File: config.mk
export PLATFORM = ihp-sg13g2
export DESIGN_NAME = switchbox_cfg_loader
export DESIGN_NICKNAME = d
export VERILOG_FILES = /design/src/rtl/switchbox_cfg_loader_pkg.sv /design/src/rtl/switchbox_cfg_loader.sv
export SDC_FILE = /design/constraint.sdc
export NUM_CORES = 1
export LEC_CHECK = 0
export BUFFER_PORTS_ARGS = -buffer_cell sg13g2_buf_2
export CAP_MARGIN = 15
export CORE_MARGIN = 24
export CORE_UTILIZATION = 63
export CTS_CLUSTER_DIAMETER = 50
export CTS_CLUSTER_SIZE = 5
export DETAILED_ROUTE_END_ITERATION = 10
export PLACE_DENSITY = 0.88
export SYNTH_ARGS = -nofsm -noshare
export SYNTH_HDL_FRONTEND = slang
export SYNTH_SLANG_ARGS = --single-unit
File: constraint.sdc
create_clock -name clk -period 10 [get_ports clk]
set_input_delay 0.5 -clock clk [delete_from_list [all_inputs] [get_ports clk]]
set_output_delay 0.5 -clock clk [all_outputs]
set_load 0.1 [all_outputs]
File: src/rtl/switchbox_cfg_loader_pkg.sv
// Shared constants for the switch-box configuration loader: side-select
// encodings, frame sync byte, routing word width, FSM state type and the
// per-word legality check.
package switchbox_cfg_loader_pkg;

  localparam logic [2:0] SIDE_NONE   = 3'd0;
  localparam logic [2:0] SIDE_TOP    = 3'd1;
  localparam logic [2:0] SIDE_RIGHT  = 3'd2;
  localparam logic [2:0] SIDE_BOTTOM = 3'd3;
  localparam logic [2:0] SIDE_LEFT   = 3'd4;

  localparam logic [7:0] SYNC_BYTE = 8'hA5;
  localparam int         WORD_W    = 6;

  typedef enum logic [1:0] {
    ST_SYNC   = 2'd0,
    ST_LOAD   = 2'd1,
    ST_CHECK  = 2'd2,
    ST_COMMIT = 2'd3
  } state_t;

  // A routing word is illegal when its side select is unknown or its port
  // index does not exist on the selected side. SIDE_NONE ignores the index.
  function automatic logic word_bad(input logic [WORD_W-1:0] w,
                                    input int n_tb, input int n_lr);
    logic [2:0] sel;
    logic [2:0] idx;
    logic       bad;
    sel = w[2:0];
    idx = w[5:3];
    bad = 1'b0;
    case (sel)
      SIDE_NONE:               bad = 1'b0;
      SIDE_TOP, SIDE_BOTTOM:   bad = (int'(idx) >= n_tb);
      SIDE_RIGHT, SIDE_LEFT:   bad = (int'(idx) >= n_lr);
      default:                 bad = 1'b1;
    endcase
    return bad;
  endfunction

endpackage

File: src/rtl/switchbox_cfg_loader.sv
// Serial configuration loader for a switch box. Hunts for the sync byte,
// shifts one frame of routing words into a shadow image, validates every
// word and commits the whole image atomically.
// Optional feature: define SWITCHBOX_CFG_PARITY_EN to append and check one
// even-parity bit after the last routing word.
// Handshake: a bit transfers on a rising edge where cfg_valid && cfg_ready;
// cfg_ready depends only on the FSM state, never on cfg_valid.
module switchbox_cfg_loader
  import switchbox_cfg_loader_pkg::*;
#(
  parameter int N_TB = 5,
  parameter int N_LR = 4
) (
  input  logic                                 clk,
  input  logic                                 rst,
  input  logic                                 cfg_valid,
  input  logic                                 cfg_bit,
  output logic                                 cfg_ready,
  output logic [WORD_W*(2*N_TB+2*N_LR)-1:0]    cfg_image,
  output logic                                 cfg_load,
  output logic                                 cfg_done,
  output logic                                 cfg_err
);

  localparam int S         = 2 * N_TB + 2 * N_LR;
  localparam int DATA_BITS = S * WORD_W;
`ifdef SWITCHBOX_CFG_PARITY_EN
  localparam int FRAME_BITS = DATA_BITS + 1;
`else
  localparam int FRAME_BITS = DATA_BITS;
`endif
  localparam int CNT_W = 7;
  localparam int IDX_W = $clog2(S);

  localparam logic [CNT_W-1:0] LAST_BIT   = CNT_W'(FRAME_BITS - 1);
  localparam logic [CNT_W-1:0] DATA_LIMIT = CNT_W'(DATA_BITS);
  localparam logic [2:0]       LAST_POS   = 3'(WORD_W - 1);

  state_t state, state_next;

  // Only seven bits of history are needed: the eighth comes from cfg_bit.
  logic [6:0]              sync_sr;
  logic [7:0]              sync_next;
  logic [WORD_W-2:0]       word_sr;
  logic [WORD_W-1:0]       word_next;
  logic [CNT_W-1:0]        bit_cnt;
  logic [2:0]              bit_pos;
  logic [IDX_W-1:0]        word_idx;
  logic                    bad;
  logic [WORD_W*S-1:0]     shadow;
  logic                    accept;
  logic                    sync_hit;
  logic                    data_bit;
  logic                    frame_ok;
`ifdef SWITCHBOX_CFG_PARITY_EN
  logic                    parity;
`endif

  assign accept    = cfg_valid && cfg_ready;
  assign sync_next = {sync_sr, cfg_bit};
  assign sync_hit  = (sync_next == SYNC_BYTE);
  assign word_next = {word_sr, cfg_bit};
  assign data_bit  = (bit_cnt < DATA_LIMIT);
`ifdef SWITCHBOX_CFG_PARITY_EN
  assign frame_ok  = !bad && !parity;
`else
  assign frame_ok  = !bad;
`endif

  // FSM state register.
  always_ff @(posedge clk or posedge rst) begin
    if (rst) state <= ST_SYNC;
    else     state <= state_next;
  end

  // Next-state logic and cfg_ready; the loader only listens in SYNC and LOAD.
  always_comb begin
    state_next = state;
    cfg_ready  = 1'b0;
    case (state)
      ST_SYNC: begin
        cfg_ready = 1'b1;
        if (cfg_valid && sync_hit) state_next = ST_LOAD;
      end
      ST_LOAD: begin
        cfg_ready = 1'b1;
        if (cfg_valid && bit_cnt == LAST_BIT) state_next = ST_CHECK;
      end
      ST_CHECK:  state_next = frame_ok ? ST_COMMIT : ST_SYNC;
      ST_COMMIT: state_next = ST_SYNC;
      default:   state_next = ST_SYNC;
    endcase
  end

  // Sync hunter: shift accepted bits while idle, clear history once locked.
  always_ff @(posedge clk or posedge rst) begin
    if (rst) begin
      sync_sr <= '0;
    end else if (state == ST_SYNC && accept) begin
      sync_sr <= sync_hit ? 7'd0 : sync_next[6:0];
    end
  end

  // Frame datapath: bit/word counters, shadow image, bad-word and parity tracking.
  always_ff @(posedge clk or posedge rst) begin
    if (rst) begin
      word_sr  <= '0;
      bit_cnt  <= '0;
      bit_pos  <= '0;
      word_idx <= '0;
      bad      <= 1'b0;
      shadow   <= '0;
`ifdef SWITCHBOX_CFG_PARITY_EN
      parity   <= 1'b0;
`endif
    end else if (state == ST_SYNC && accept && sync_hit) begin
      word_sr  <= '0;
      bit_cnt  <= '0;
      bit_pos  <= '0;
      word_idx <= '0;
      bad      <= 1'b0;
`ifdef SWITCHBOX_CFG_PARITY_EN
      parity   <= 1'b0;
`endif
    end else if (state == ST_LOAD && accept) begin
      bit_cnt <= bit_cnt + 1'b1;
`ifdef SWITCHBOX_CFG_PARITY_EN
      parity  <= parity ^ cfg_bit;
`endif
      if (data_bit) begin
        word_sr <= word_next[WORD_W-2:0];
        if (bit_pos == LAST_POS) begin
          bit_pos  <= '0;
          word_idx <= word_idx + 1'b1;
          shadow[word_idx*WORD_W +: WORD_W] <= word_next;
          if (word_bad(word_next, N_TB, N_LR)) bad <= 1'b1;
        end else begin
          bit_pos <= bit_pos + 1'b1;
        end
      end
    end
  end

  // Visible outputs: status cleared on lock, error set in CHECK, image committed in COMMIT.
  always_ff @(posedge clk or posedge rst) begin
    if (rst) begin
      cfg_image <= '0;
      cfg_load  <= 1'b0;
      cfg_done  <= 1'b0;
      cfg_err   <= 1'b0;
    end else begin
      cfg_load <= 1'b0;
      case (state)
        ST_SYNC: begin
          if (accept && sync_hit) begin
            cfg_done <= 1'b0;
            cfg_err  <= 1'b0;
          end
        end
        ST_CHECK: begin
          if (!frame_ok) cfg_err <= 1'b1;
        end
        ST_COMMIT: begin
          cfg_image <= shadow;
          cfg_load  <= 1'b1;
          cfg_done  <= 1'b1;
        end
        default: ;
      endcase
    end
  end

endmodule

==> metrics.sh, run 1 <==
RSZ0062_AT_GRT='false'
GRTUSAGETOTAL=0.101
START_UTIL=0.644
CTS_POST_SETUP_BUFFERS_INSERTED=0
NUM_TAP_CELLS=0
WORSTHOLDPATHTYPE='reg2reg'
MAXIMUM_CLOCK_INSERTION_BUFFER_COUNT=3
SYNTH_AREA_UM2=19800
SYNTH_WARNINGS=1
GRT_MAX_DEGREE=9
POSTROUTEANTENNANETS=0
MAX-SLEW-MARGIN-REL=0.764
POST-ROUTE-DRC-COUNT=0
SYNTHTOLAYOUTAREAGROWTH_PCT=19.7
STARTPOINT_TO_ENDPOINT_CLASS_OF_THE_CRITICAL_PATH='in2async'
CTS.ROOT.BUFFER_CELL='sg13g2_buf_8'
ROUTE.DETAILED.WL_PER_INST_UM=36.5
ENDPOINT_CLASS_OF_THE_CRITICAL_PATH='async pin'
GRT_PASS1_WL_MM=59.8
CTS_REPAIR_RESIZE_COUNT=0
MAX-CAP-VIOLATIONS=0
SETUP.WORST_PATH.START='rst'
WHS_NS=0.282
BUSIEST_LAYER='Metal2'
CTS.CLK_SLEW.WORST_PATHS_NS=0.02
IO_PINS=116
HOLD_VIOLATIONS=0
GRT.METAL4_USAGE=0.00283
CRIT_SLOWEST_CELL='sg13g2_buf_1'
LAYOUT_COMMON_CELLS='249 x sg13g2_dfrbpq_1, 200 x sg13g2_mux2_1, 115 x sg13g2_buf_2'
SYNTH-SEQ-CELLS=249
DRT-TOTAL-WL_MM=39.7
ROUTED_VIA_DENSITY=7.11
PLACEMENT.IO_BUFFERS=115
POSTSYNTH.TOPFLOPCELL='sg13g2_dfrbpq_1'
VIAS=7740
TRITONCTS='built'
POST_LAYOUT_NONFILLER_INSTANCES=1088
SYNTH_AREA_PER_CELL_UM2=22.6
FIN_MAX_SLEW_VIOS=0
DIE_AREA_UM2=50800
MAPPEDNETLISTNETS=883
SETUP_TOTAL_NEGATIVE_SLACK_NS=0
CRIT_BUF_INV=8
FILL_CELLS=1028
FANOUT_VIOLATIONS=0
SYNTH_SEQ_AREA_SHARE=0.615
PLACE_CONGESTION=0.530
DIE-WIDTH_UM=225
HOLD_START='shadow[44]'
HOLD_BUFFERS=0
CRIT-REG2REG-LAUNCH='word_idx[2]'
NUMBER_OF_STANDARD_CELLS_AFTER_SYNTHESIS=879
WORST_EP_REQUIRED_TIME_NS=10.13
VDD.IR_DROP.WORST_V=0.00301
CLOCK_TREE_SKEW_AFTER_FINAL_LAYOUT_NS=0.0139
METAL3_USAGE=0.149
FINALSETUPVIOLATIONS=0
GRT_OVERFLOW_TOTAL=0
CTS.HTREE.LEVELS=3
METAL2_DEMAND_TO_CAPACITY_SHARE_IN_GLOBAL_ROUTING=0.267
NETS=1086
WORST-PATH-MAX-FANOUT=8
NUMBER_OF_CLOCK_SINKS=249
ANTENNA_FOUND_INITIAL=0
DRIVE_ABOVE_1_SHARE=0.182
CRIT_ARRIVAL_NS=2.10
CRIT_PATH_START_KIND='input port'
ROWS=46
NUMPLACEDINSTANCES=1020
WORSTPATHCELLLIST='buf_2, inv_1, buf_1, buf_1, buf_1, buf_1, buf_1, buf_1'
LEAST_MARGIN_PIN_SLEW_NS=0.592
FIN_CRIT_NS=1.97
CTS_INSERTED_BUFFERS=60
CELLLEAKAGEPOWER_nW=670
DIE_HEIGHT_UM=225
ACHIEVABLE-FREQUENCY_GHz=0.507
CP_SLOWEST_STAGE_DELAY_NS=0.25
OUTCOME='finished clean'
FIRST_GLOBAL_VIAS=7753
FIRST_PASS_ITERS=5
LAYOUT_COMMONEST_CELL='sg13g2_dfrbpq_1'
CRIT_TOP_CELL='sg13g2_buf_1'
CLK_LATENCY_NS=0.33
COUNT_OF_UNIQUE_LIBRARY_CELLS_INSTANTIATED_BY_YOSYS=34
CRIT_FAMILY='buffers and inverters'
HPWLAFTERDP_MM=27.2
PERIOD_UTILIZATION_POST_ROUTE=0.197
DETAILEDROUTE.FIRSTITERATIONVIOLATIONS=682
COREAREA_UM2=30800
POWER_DENSITY_nW_PER_UM2=122
INSERTEDDIODECOUNT=0
[power by group]
group	switching (mW)	internal [mW]
combinational	0.158	0.0693
clock	0.358	0.879
sequential	0.0273	1.39
total	0.544	2.34
[final timing paths]
path	end	slack [ns]	depth (start not counted)
worst max-delay path	shadow[81]	8.03	8
worst min register to register	shadow[44]	0.28	2
worst min-delay path	shadow[44]	0.28	2
worst max register to register	shadow[61]	8.05	8
min in group asynchronous	shadow[99]	0.51	2
max in group clk	shadow[61]	8.05	8
[area by class of cell]
type | count | area (µm²) | area share
clock inverter | 2 | 12.7 | 0.000535
clock buffer | 66 | 2780 | 0.117
sequential | 249 | 12200 | 0.514
multi-input combinational | 534 | 6870 | 0.289
inverter | 28 | 152 | 0.00642
timing repair buffer | 209 | 1730 | 0.0727
[routing by layer]
layer / routed length (µm) / up-vias
Metal5: 112 / -
Metal2: 21000 / 3674
Metal4: 2270 / 31
Metal3: 16300 / 364
Metal1: - / 3671
[sequential cells by signal (all words and copies together) (netlist names), 2 cells and up]
register,flops
sync_sr,7
word_idx,5
state,2
bit_pos,3
word_sr,5
cfg_image,108
bit_cnt,7
shadow,108
[cells by family (layout without fill, tap and decap cells)]
group	count (synthesis)	count (layout)	synth area share
flops	249	249	0.615
simple gates	226	226	0.105
mux	200	200	0.183
buf+inv	96	305	0.0382
compound gates	91	91	0.0458
xor+xnor	17	17	0.0124
[synthesized netlist by cell type, drive strengths merged, types with 15 or more instances]
library cell,count,area (µm²)
nor3,16,181
inv,28,152
and2,25,227
nand2,53,392
mux2,200,3630
o21ai,47,426
a22oi,21,228
nand3,21,191
nor2,47,356
buf,68,604
dfrbpq,249,12200
nor2b,15,136
[metrics by stage]
step	setup slack (ns)	utilization	instance area, µm²	power, mW
6_report	8.03	0.771	23700	2.89
5_1_grt	7.89	0.771	23700	2.94
4_1_cts	8.02	0.771	23700	2.88
3_5_place_dp	7.78	0.680	20900	1.65
3_3_place_gp	7.85	0.680	20900	1.64
2_1_floorplan	5.08	-	19800	1.60
[worst min-delay path: cells and delay by family, from the launching register on]
| kind | cells | cell delay (ns) |
|---|---|---|
| DFF | 1 | 0.17 |
| and+or+nand+nor | 1 | 0.04 |
| AOI/OAI and AO/OA | 1 | 0.04 |
(Power assumes the default switching activity.)
==> inputs of run 2 (changes only) <==
--- a/config.mk
+++ b/config.mk
@@ -8,11 +8,11 @@
 export BUFFER_PORTS_ARGS = -buffer_cell sg13g2_buf_2
 export CAP_MARGIN = 15
 export CORE_MARGIN = 24
-export CORE_UTILIZATION = 63
+export CORE_UTILIZATION = 52
 export CTS_CLUSTER_DIAMETER = 50
 export CTS_CLUSTER_SIZE = 5
 export DETAILED_ROUTE_END_ITERATION = 10
-export PLACE_DENSITY = 0.88
+export PLACE_DENSITY = 0.77
 export SYNTH_ARGS = -nofsm -noshare
 export SYNTH_HDL_FRONTEND = slang
 export SYNTH_SLANG_ARGS = --single-unit
==> constraint.sdc (replaced) <==
create_clock -name clk -period 1.8 [get_ports clk]
set_input_delay 0.09 -clock clk [delete_from_list [all_inputs] [get_ports clk]]
set_output_delay 0.09 -clock clk [all_outputs]
set_load 0.1 [all_outputs]
==> metrics.sh, run 2 (synthesized netlist as in run 1, its figures left out) <==
MAXIMUM_CLOCK_INSERTION_BUFFER_COUNT=3  # unchanged
ACHIEVABLE-FREQUENCY_GHz=0.602
CLK_LATENCY_NS=0.33  # about the same
FANOUT_VIOLATIONS=0  # unchanged
DETAILROUTE.WIRELENGTH.METAL4_MM=1.08  # was 2.27 mm
START_UTIL=0.528  # was 0.644
CTS.HTREE.LEVELS=3  # unchanged
POSTROUTEANTENNANETS=0  # unchanged
NUMBER_OF_CLOCK_SINKS=249  # unchanged
DRT-TOTAL-WL_MM=36.4  # was 39.7 mm
HPWLAFTERDP_MM=27.3  # was 27.2 mm
DR.MAX_LAYER_USED='Metal5'  # unchanged
ROUTED_VIA_DENSITY=6.48  # was 7.11
SYNTHTOLAYOUTAREAGROWTH_PCT=21.3  # was 19.7%
NUMPLACEDINSTANCES=1050  # was 1020
VDD.IR_DROP.WORST_V=0.00637  # was 0.00301 V
PERIOD_UTILIZATION_POST_ROUTE=0.922
FIRST_GLOBAL_VIAS=7675  # was 7753
FILL_CELLS=1675  # was 1028
HOLD_VIOLATIONS=0  # unchanged
SEQUENTIAL_CELL_AREA_UM2=12200  # unchanged
VIAS=7285  # was 7740
WORST_EP_REQUIRED_TIME_NS=2.00  # was 10.13 ns
POST_LAYOUT_NONFILLER_INSTANCES=1124  # was 1088
CTS_INSERTED_BUFFERS=62  # was 60
CTS_POST_SETUP_BUFFERS_INSERTED=0  # unchanged
ANTENNA_FOUND_INITIAL=0  # unchanged
NUM_TAP_CELLS=0  # unchanged
METAL3_LENGTH_MM=16.4  # was 16.3 mm
COREAREA_UM2=37600  # was 30800 µm²
WORST_SLACK_NS=0.140  # was 8.03 ns
PLACEMENT.IO_BUFFERS=115  # unchanged
CTS.CLK_SLEW.WORST_PATHS_NS=0.02  # about the same
GRT_PASS1_WL_MM=55.5  # was 59.8 mm
NETS=1118  # was 1086
SETUP_TOTAL_NEGATIVE_SLACK_NS=0  # unchanged
FIN_CRIT_NS=1.66
POWER_DENSITY_nW_PER_UM2=667  # was 122 nW/µm²
DETAILEDROUTE.FIRSTITERATIONVIOLATIONS=510  # was 682
STARTPOINT_TO_ENDPOINT_CLASS_OF_THE_CRITICAL_PATH='reg2reg'  # was in2async
GRT_MAX_DEGREE=9  # unchanged
CRIT_PATH_START_KIND='register'  # was input port
MAX-CAP-VIOLATIONS=0  # unchanged
CRIT_ARRIVAL_NS=1.86  # was 2.10 ns
DPL_WORST_SLACK_NS=0.136  # was 7.78 ns
ROWS=51  # was 46
WORST-PATH-MAX-FANOUT=6  # was 8
ROUTE.DETAILED.WL_PER_INST_UM=32.4  # was 36.5 µm
IO_PINS=116  # unchanged
GRT_OVERFLOW_TOTAL=0  # unchanged
PLACE_CONGESTION=0.503  # was 0.530
DRIVE_ABOVE_1_SHARE=0.196  # was 0.182
FINAL_CORE_UTILIZATION=0.640  # was 0.771
FIRST_PASS_ITERS=4  # was 5
DIE-WIDTH_UM=243  # was 225 µm
LAYOUT_COMMON_CELLS='249 x sg13g2_dfrbpq_1, 200 x sg13g2_mux2_1, 131 x sg13g2_buf_2'  # was 249 x sg13g2_dfrbpq_1, 200 x sg13g2_mux2_1, 115 x sg13g2_buf_2
FINALSETUPVIOLATIONS=0  # unchanged
CELLLEAKAGEPOWER_nW=1050  # was 670 nW
DIE_AREA_UM2=59200  # was 50800 µm²
INSERTEDDIODECOUNT=0  # unchanged
FIN_MAX_SLEW_VIOS=0  # unchanged
DIE_HEIGHT_UM=243  # was 225 µm
CTS.ROOT.BUFFER_CELL='sg13g2_buf_8'  # unchanged
POST-ROUTE-DRC-COUNT=0  # unchanged
BIGGEST_REGS='cfg_image (108), shadow (108)'  # unchanged
MAX-SLEW-MARGIN-REL=0.835  # was 0.764
LEAST_MARGIN_PIN_SLEW_NS=0.414  # was 0.592 ns
AREA_OF_THE_MULTI_INPUT_GATES_UM2=6870  # about the same
RSZ0062_AT_GRT='false'  # unchanged
ENDPOINT_CLASS_OF_THE_CRITICAL_PATH='register'  # was async pin
WORSTHOLDPATHTYPE='in2reg'  # was reg2reg
GRTUSAGETOTAL=0.0811  # was 0.101
OUTCOME='finished clean'  # unchanged
LAYOUT_COMMONEST_CELL='sg13g2_dfrbpq_1'  # unchanged
METAL2_LENGTH_MM=18.9  # was 21.0 mm
TRITONCTS='built'  # unchanged
CLOCK_TREE_SKEW_AFTER_FINAL_LAYOUT_NS=0.0207  # was 0.0139 ns
## run 2: cell count changes in the layout (fill, tap and decap cells not counted)
cell,before,now
sg13g2_buf_8,10,11
sg13g2_nand2b_2,0,1
sg13g2_nand2b_1,9,8
sg13g2_buf_2,115,131
sg13g2_inv_2,1,3
sg13g2_inv_4,0,1
sg13g2_buf_1,94,107
sg13g2_inv_1,29,31
sg13g2_buf_4,0,1
## run 2: final cells by class
class                      count  area share
clock buffer                  67       0.116
clock inverter                 7     0.00181
inverter                      28     0.00656
multi-input combinational    534       0.286
sequential                   249       0.507
timing repair buffer         239      0.0823
## run 2: worst paths after layout
path / startpoint / to / slack [ns] / cells past startpoint
setup / recovery: state[1] / shadow[40] / 0.14 / 5
hold / removal: cfg_bit / sync_sr[0] / 0.04 / 3
setup reg to reg: state[1] / shadow[40] / 0.14 / 5
hold reg to reg: cfg_image[100] / cfg_image[100] / 0.28 / 2
max in group asynchronous: rst / cfg_image[83] / 1.09 / 5
min in group asynchronous: rst / shadow[20] / 0.16 / 3
## run 2: layer usage
layer	track usage	up-vias
Metal4	0.00155	2
Metal5	0	-
Metal2	0.199	3371
Metal3	0.131	171
Metal1	-	3741
## run 2: where the power goes
group          switching (mW)  internal [mW]
Clock                    1.96           4.94
Combinational           0.841          0.401
Sequential              0.144           7.75
## run 2: metrics by stage
step	hold slack [ns]	area, µm²	power, mW
floorplan	0.262	19800	8.79
finish	0.0373	24100	16.0
global placement	0.269	21200	9.14
detailed placement	0.283	21200	9.16
CTS	0.0219	24000	16.0
global route	0.0201	24100	16.4
## run 2: critical path: stages (launching register included)
cell and delay, ns:
sg13g2_dfrbpq_1 0.21, sg13g2_nand3b_1 0.30, sg13g2_nor4_2 0.26, sg13g2_nand3_1 0.28, sg13g2_nor2_2 0.27, sg13g2_mux2_1 0.22
## run 2: timing repair
item	in CTS	in global routing
hold buffers	0	0
gates resized for setup	0	1
endpoints found under the setup margin	0	6
==> inputs of run 3 (changes only) <==
--- a/config.mk
+++ b/config.mk
@@ -8,11 +8,10 @@
 export BUFFER_PORTS_ARGS = -buffer_cell sg13g2_buf_2
 export CAP_MARGIN = 15
 export CORE_MARGIN = 24
-export CORE_UTILIZATION = 52
+export CORE_UTILIZATION = 35
 export CTS_CLUSTER_DIAMETER = 50
 export CTS_CLUSTER_SIZE = 5
 export DETAILED_ROUTE_END_ITERATION = 10
-export PLACE_DENSITY = 0.77
 export SYNTH_ARGS = -nofsm -noshare
 export SYNTH_HDL_FRONTEND = slang
 export SYNTH_SLANG_ARGS = --single-unit
==> metrics.sh, run 3 (synthesized netlist as in run 1, its figures left out) <==
OUTCOME='finished clean'  # unchanged
WORST-PATH-MAX-FANOUT=8  # was 6
ACHIEVABLE-FREQUENCY_GHz=0.627  # was 0.602 GHz
CLOCK_TREE_SKEW_AFTER_FINAL_LAYOUT_NS=0.0104  # was 0.0207 ns
FIN_MAX_SLEW_VIOS=0  # unchanged
METAL2_DEMAND_TO_CAPACITY_SHARE_IN_GLOBAL_ROUTING=0.142  # was 0.199
SEQUENTIAL_CELL_AREA_UM2=12200  # unchanged
TRITONCTS='built'  # unchanged
WORST_EP_REQUIRED_TIME_NS=2.00  # about the same
DRIVE_ABOVE_1_SHARE=0.193  # was 0.196
CP_SLOWEST_STAGE_DELAY_NS=0.38  # was 0.30 ns
VDD.IR_DROP.WORST_V=0.0127  # was 0.00637 V
GRTUSAGETOTAL=0.0612  # was 0.0811
NUMBER_OF_CLOCK_SINKS=249  # unchanged
CELLLEAKAGEPOWER_nW=2160  # was 1050 nW
VIAS=7110  # was 7285
RSZ0062_AT_GRT='false'  # unchanged
GRT_OVERFLOW_TOTAL=0  # unchanged
PLACEMENT.IO_BUFFERS=115  # unchanged
FIRST_PASS_ITERS=5  # was 4
POWER.CLOCK.FRACTION=0.426  # was 0.430
ANTENNA_FOUND_INITIAL=0  # unchanged
DPL_CELL_AREA_UM2=21300  # was 21200 µm²
STARTPOINT_TO_ENDPOINT_CLASS_OF_THE_CRITICAL_PATH='reg2reg'  # unchanged
DETAILEDROUTE.FIRSTITERATIONVIOLATIONS=446  # was 510
SETUP.REG_TO_REG.WORST_SLACK_NS=0.21  # was 0.14 ns
CRITICAL_PATH.REG2REG.ENDPOINT='shadow[70]'  # was shadow[40]
NUM_TAP_CELLS=0  # unchanged
CTS.CLK_SLEW.WORST_PATHS_NS=0.02  # about the same
FILL_CELLS=3164  # was 1675
POSTROUTEANTENNANETS=0  # unchanged
SHARE_SEQ_OF_TOTAL_POWER=0.493  # was 0.492
CRIT_SLOWEST_CELL='sg13g2_nor3_2'  # was sg13g2_nand3b_1
NETS=1124  # was 1118
COREAREA_UM2=55700  # was 37600 µm²
LAYOUT_COMMON_CELLS='249 x sg13g2_dfrbpq_1, 200 x sg13g2_mux2_1, 125 x sg13g2_buf_2'  # was 249 x sg13g2_dfrbpq_1, 200 x sg13g2_mux2_1, 131 x sg13g2_buf_2
PWR-SHARE-COMB=0.080  # was 0.077
CRIT_PATH_START_KIND='register'  # unchanged
MAX-CAP-VIOLATIONS=0  # unchanged
CRIT_BUF_INV=1  # was 0
ROUTE.DETAILED.WL_PER_INST_UM=34.1  # was 32.4 µm
PERIOD_UTILIZATION_POST_ROUTE=0.886  # was 0.922
CTS.ROOT.BUFFER_CELL='sg13g2_buf_8'  # unchanged
SYNTHTOLAYOUTAREAGROWTH_PCT=21.6  # was 21.3%
CTS_REPAIR_RESIZE_COUNT=0  # unchanged
IO_PINS=116  # unchanged
DIE_HEIGHT_UM=286  # was 243 µm
CRIT_ARRIVAL_NS=1.79  # was 1.86 ns
SETUP_TOTAL_NEGATIVE_SLACK_NS=0  # unchanged
POST-ROUTE-DRC-COUNT=0  # unchanged
LEAST_MARGIN_PIN_SLEW_NS=0.383  # was 0.414 ns
PLACE_CONGESTION=0.534  # was 0.503
DIE-WIDTH_UM=286  # was 243 µm
WORSTHOLDPATHTYPE='in2async'  # was in2reg
ROUTED_VIA_DENSITY=6.30  # was 6.48
DIE_AREA_UM2=81800  # was 59200 µm²
CRIT-REG2REG-LAUNCH='word_idx[3]'  # was state[1]
CTS_INSERTED_BUFFERS=61  # was 62
CTS_POST_SETUP_BUFFERS_INSERTED=0  # unchanged
HOLD_VIOLATIONS=0  # unchanged
ENDPOINT_CLASS_OF_THE_CRITICAL_PATH='register'  # unchanged
HOLD_BUFFERS=0  # unchanged
POWER_DENSITY_nW_PER_UM2=664  # was 667 nW/µm²
INSERTEDDIODECOUNT=0  # unchanged
ROWS=62  # was 51
MAXIMUM_CLOCK_INSERTION_BUFFER_COUNT=3  # unchanged
NETSWITCHINGPOWER_mW=2.95  # was 2.94 mW
GRT_PASS1_WL_MM=57.1  # was 55.5 mm
MAX-SLEW-MARGIN-REL=0.847  # was 0.835
METAL3_USAGE=0.105  # was 0.131
AREA_OF_THE_MULTI_INPUT_GATES_UM2=6870  # about the same
START_UTIL=0.356  # was 0.528
CRIT_FAMILY='simple AND/OR/NAND/NOR gates'  # unchanged
BIGGEST_REGS='cfg_image (108), shadow (108)'  # unchanged
FANOUT_VIOLATIONS=0  # unchanged
HPWLAFTERDP_MM=29.9  # was 27.3 mm
LAYOUT_COMMONEST_CELL='sg13g2_dfrbpq_1'  # unchanged
FINALSETUPVIOLATIONS=0  # unchanged
GRT.METAL4_USAGE=0.00158  # was 0.00155
STDCELL_AREA_UM2=24100  # about the same
INTERNAL_POWER_mW=13.0  # was 13.1 mW
POWER.SHARE.SWITCHING=0.184  # about the same
CLK_LATENCY_NS=0.33  # about the same
FIN_CRIT_NS=1.59  # was 1.66 ns
GRT_MAX_DEGREE=9  # unchanged
WORSTREGTOREGCELLS=5  # unchanged
WORSTPATHCELLLIST='buf_1, nor2b_1, a22oi_1, nor3_2, mux2_1'  # was nand3b_1, nor4_2, nand3_1, nor2_2, mux2_1
FIRST_GLOBAL_VIAS=7785  # was 7675
CTS.HTREE.LEVELS=3  # unchanged
DRT-TOTAL-WL_MM=38.5  # was 36.4 mm
BUSIEST_LAYER='Metal2'  # unchanged
## run 3: cell types whose count changed in the layout (fill, tap and decap cells not counted)
cell             delta
sg13g2_buf_4        +4
sg13g2_nand2b_1     +1
sg13g2_inv_1        -2
sg13g2_buf_8        +1
sg13g2_buf_2        -6
sg13g2_nand2b_2     -1
sg13g2_buf_1        +7
## run 3: metrics by stage
step	setup WS (ns)	power (mW)	instances	util	hold slack, ns
3_5_place_dp	0.256	9.23	1057	0.383	0.281
6_report	0.205	16.0	1128	0.433	0.0333
4_1_cts	0.243	16.1	1128	0.433	0.00457
2_1_floorplan	0.407	8.79	879	-	0.262
5_1_grt	0.119	16.4	1128	0.433	0.0113
3_3_place_gp	0.260	9.22	1057	0.383	0.274
## run 3: cell type report
cell class / count / area share
repair buffers: 246 / 0.0863
multi-input cells: 534 / 0.285
inverters: 28 / 0.00655
clock buffers: 66 / 0.115
flip-flops and latches: 249 / 0.506
clock inverters: 5 / 0.00135
## run 3: power groups by stage
stage	Combinational [mW]	Sequential, mW	Clock, mW
floorplan	0.880	7.91	0
global placement	1.27	7.95	0
detailed placement	1.28	7.95	0
CTS	1.29	7.89	6.88
global route	1.41	7.91	7.10
finish	1.28	7.90	6.82
## run 3: worst max-delay path by stage
stage | start | end | slack, ns | depth (start not counted)
after global routing | state[0] | shadow[78] | 0.12 | 7
after global placement | state[0] | shadow[22] | 0.26 | 5
final | word_idx[3] | shadow[70] | 0.21 | 5
after detailed placement | state[0] | shadow[22] | 0.26 | 5
after floorplan | rst | bad | 0.41 | 1
after CTS | state[0] | shadow[22] | 0.24 | 5
## run 3: per-layer routing
metal	wire, µm	share of wire
Metal2	19200	0.50
Metal3	18200	0.47
Metal4	1040	0.027
Metal5	33	0.00086
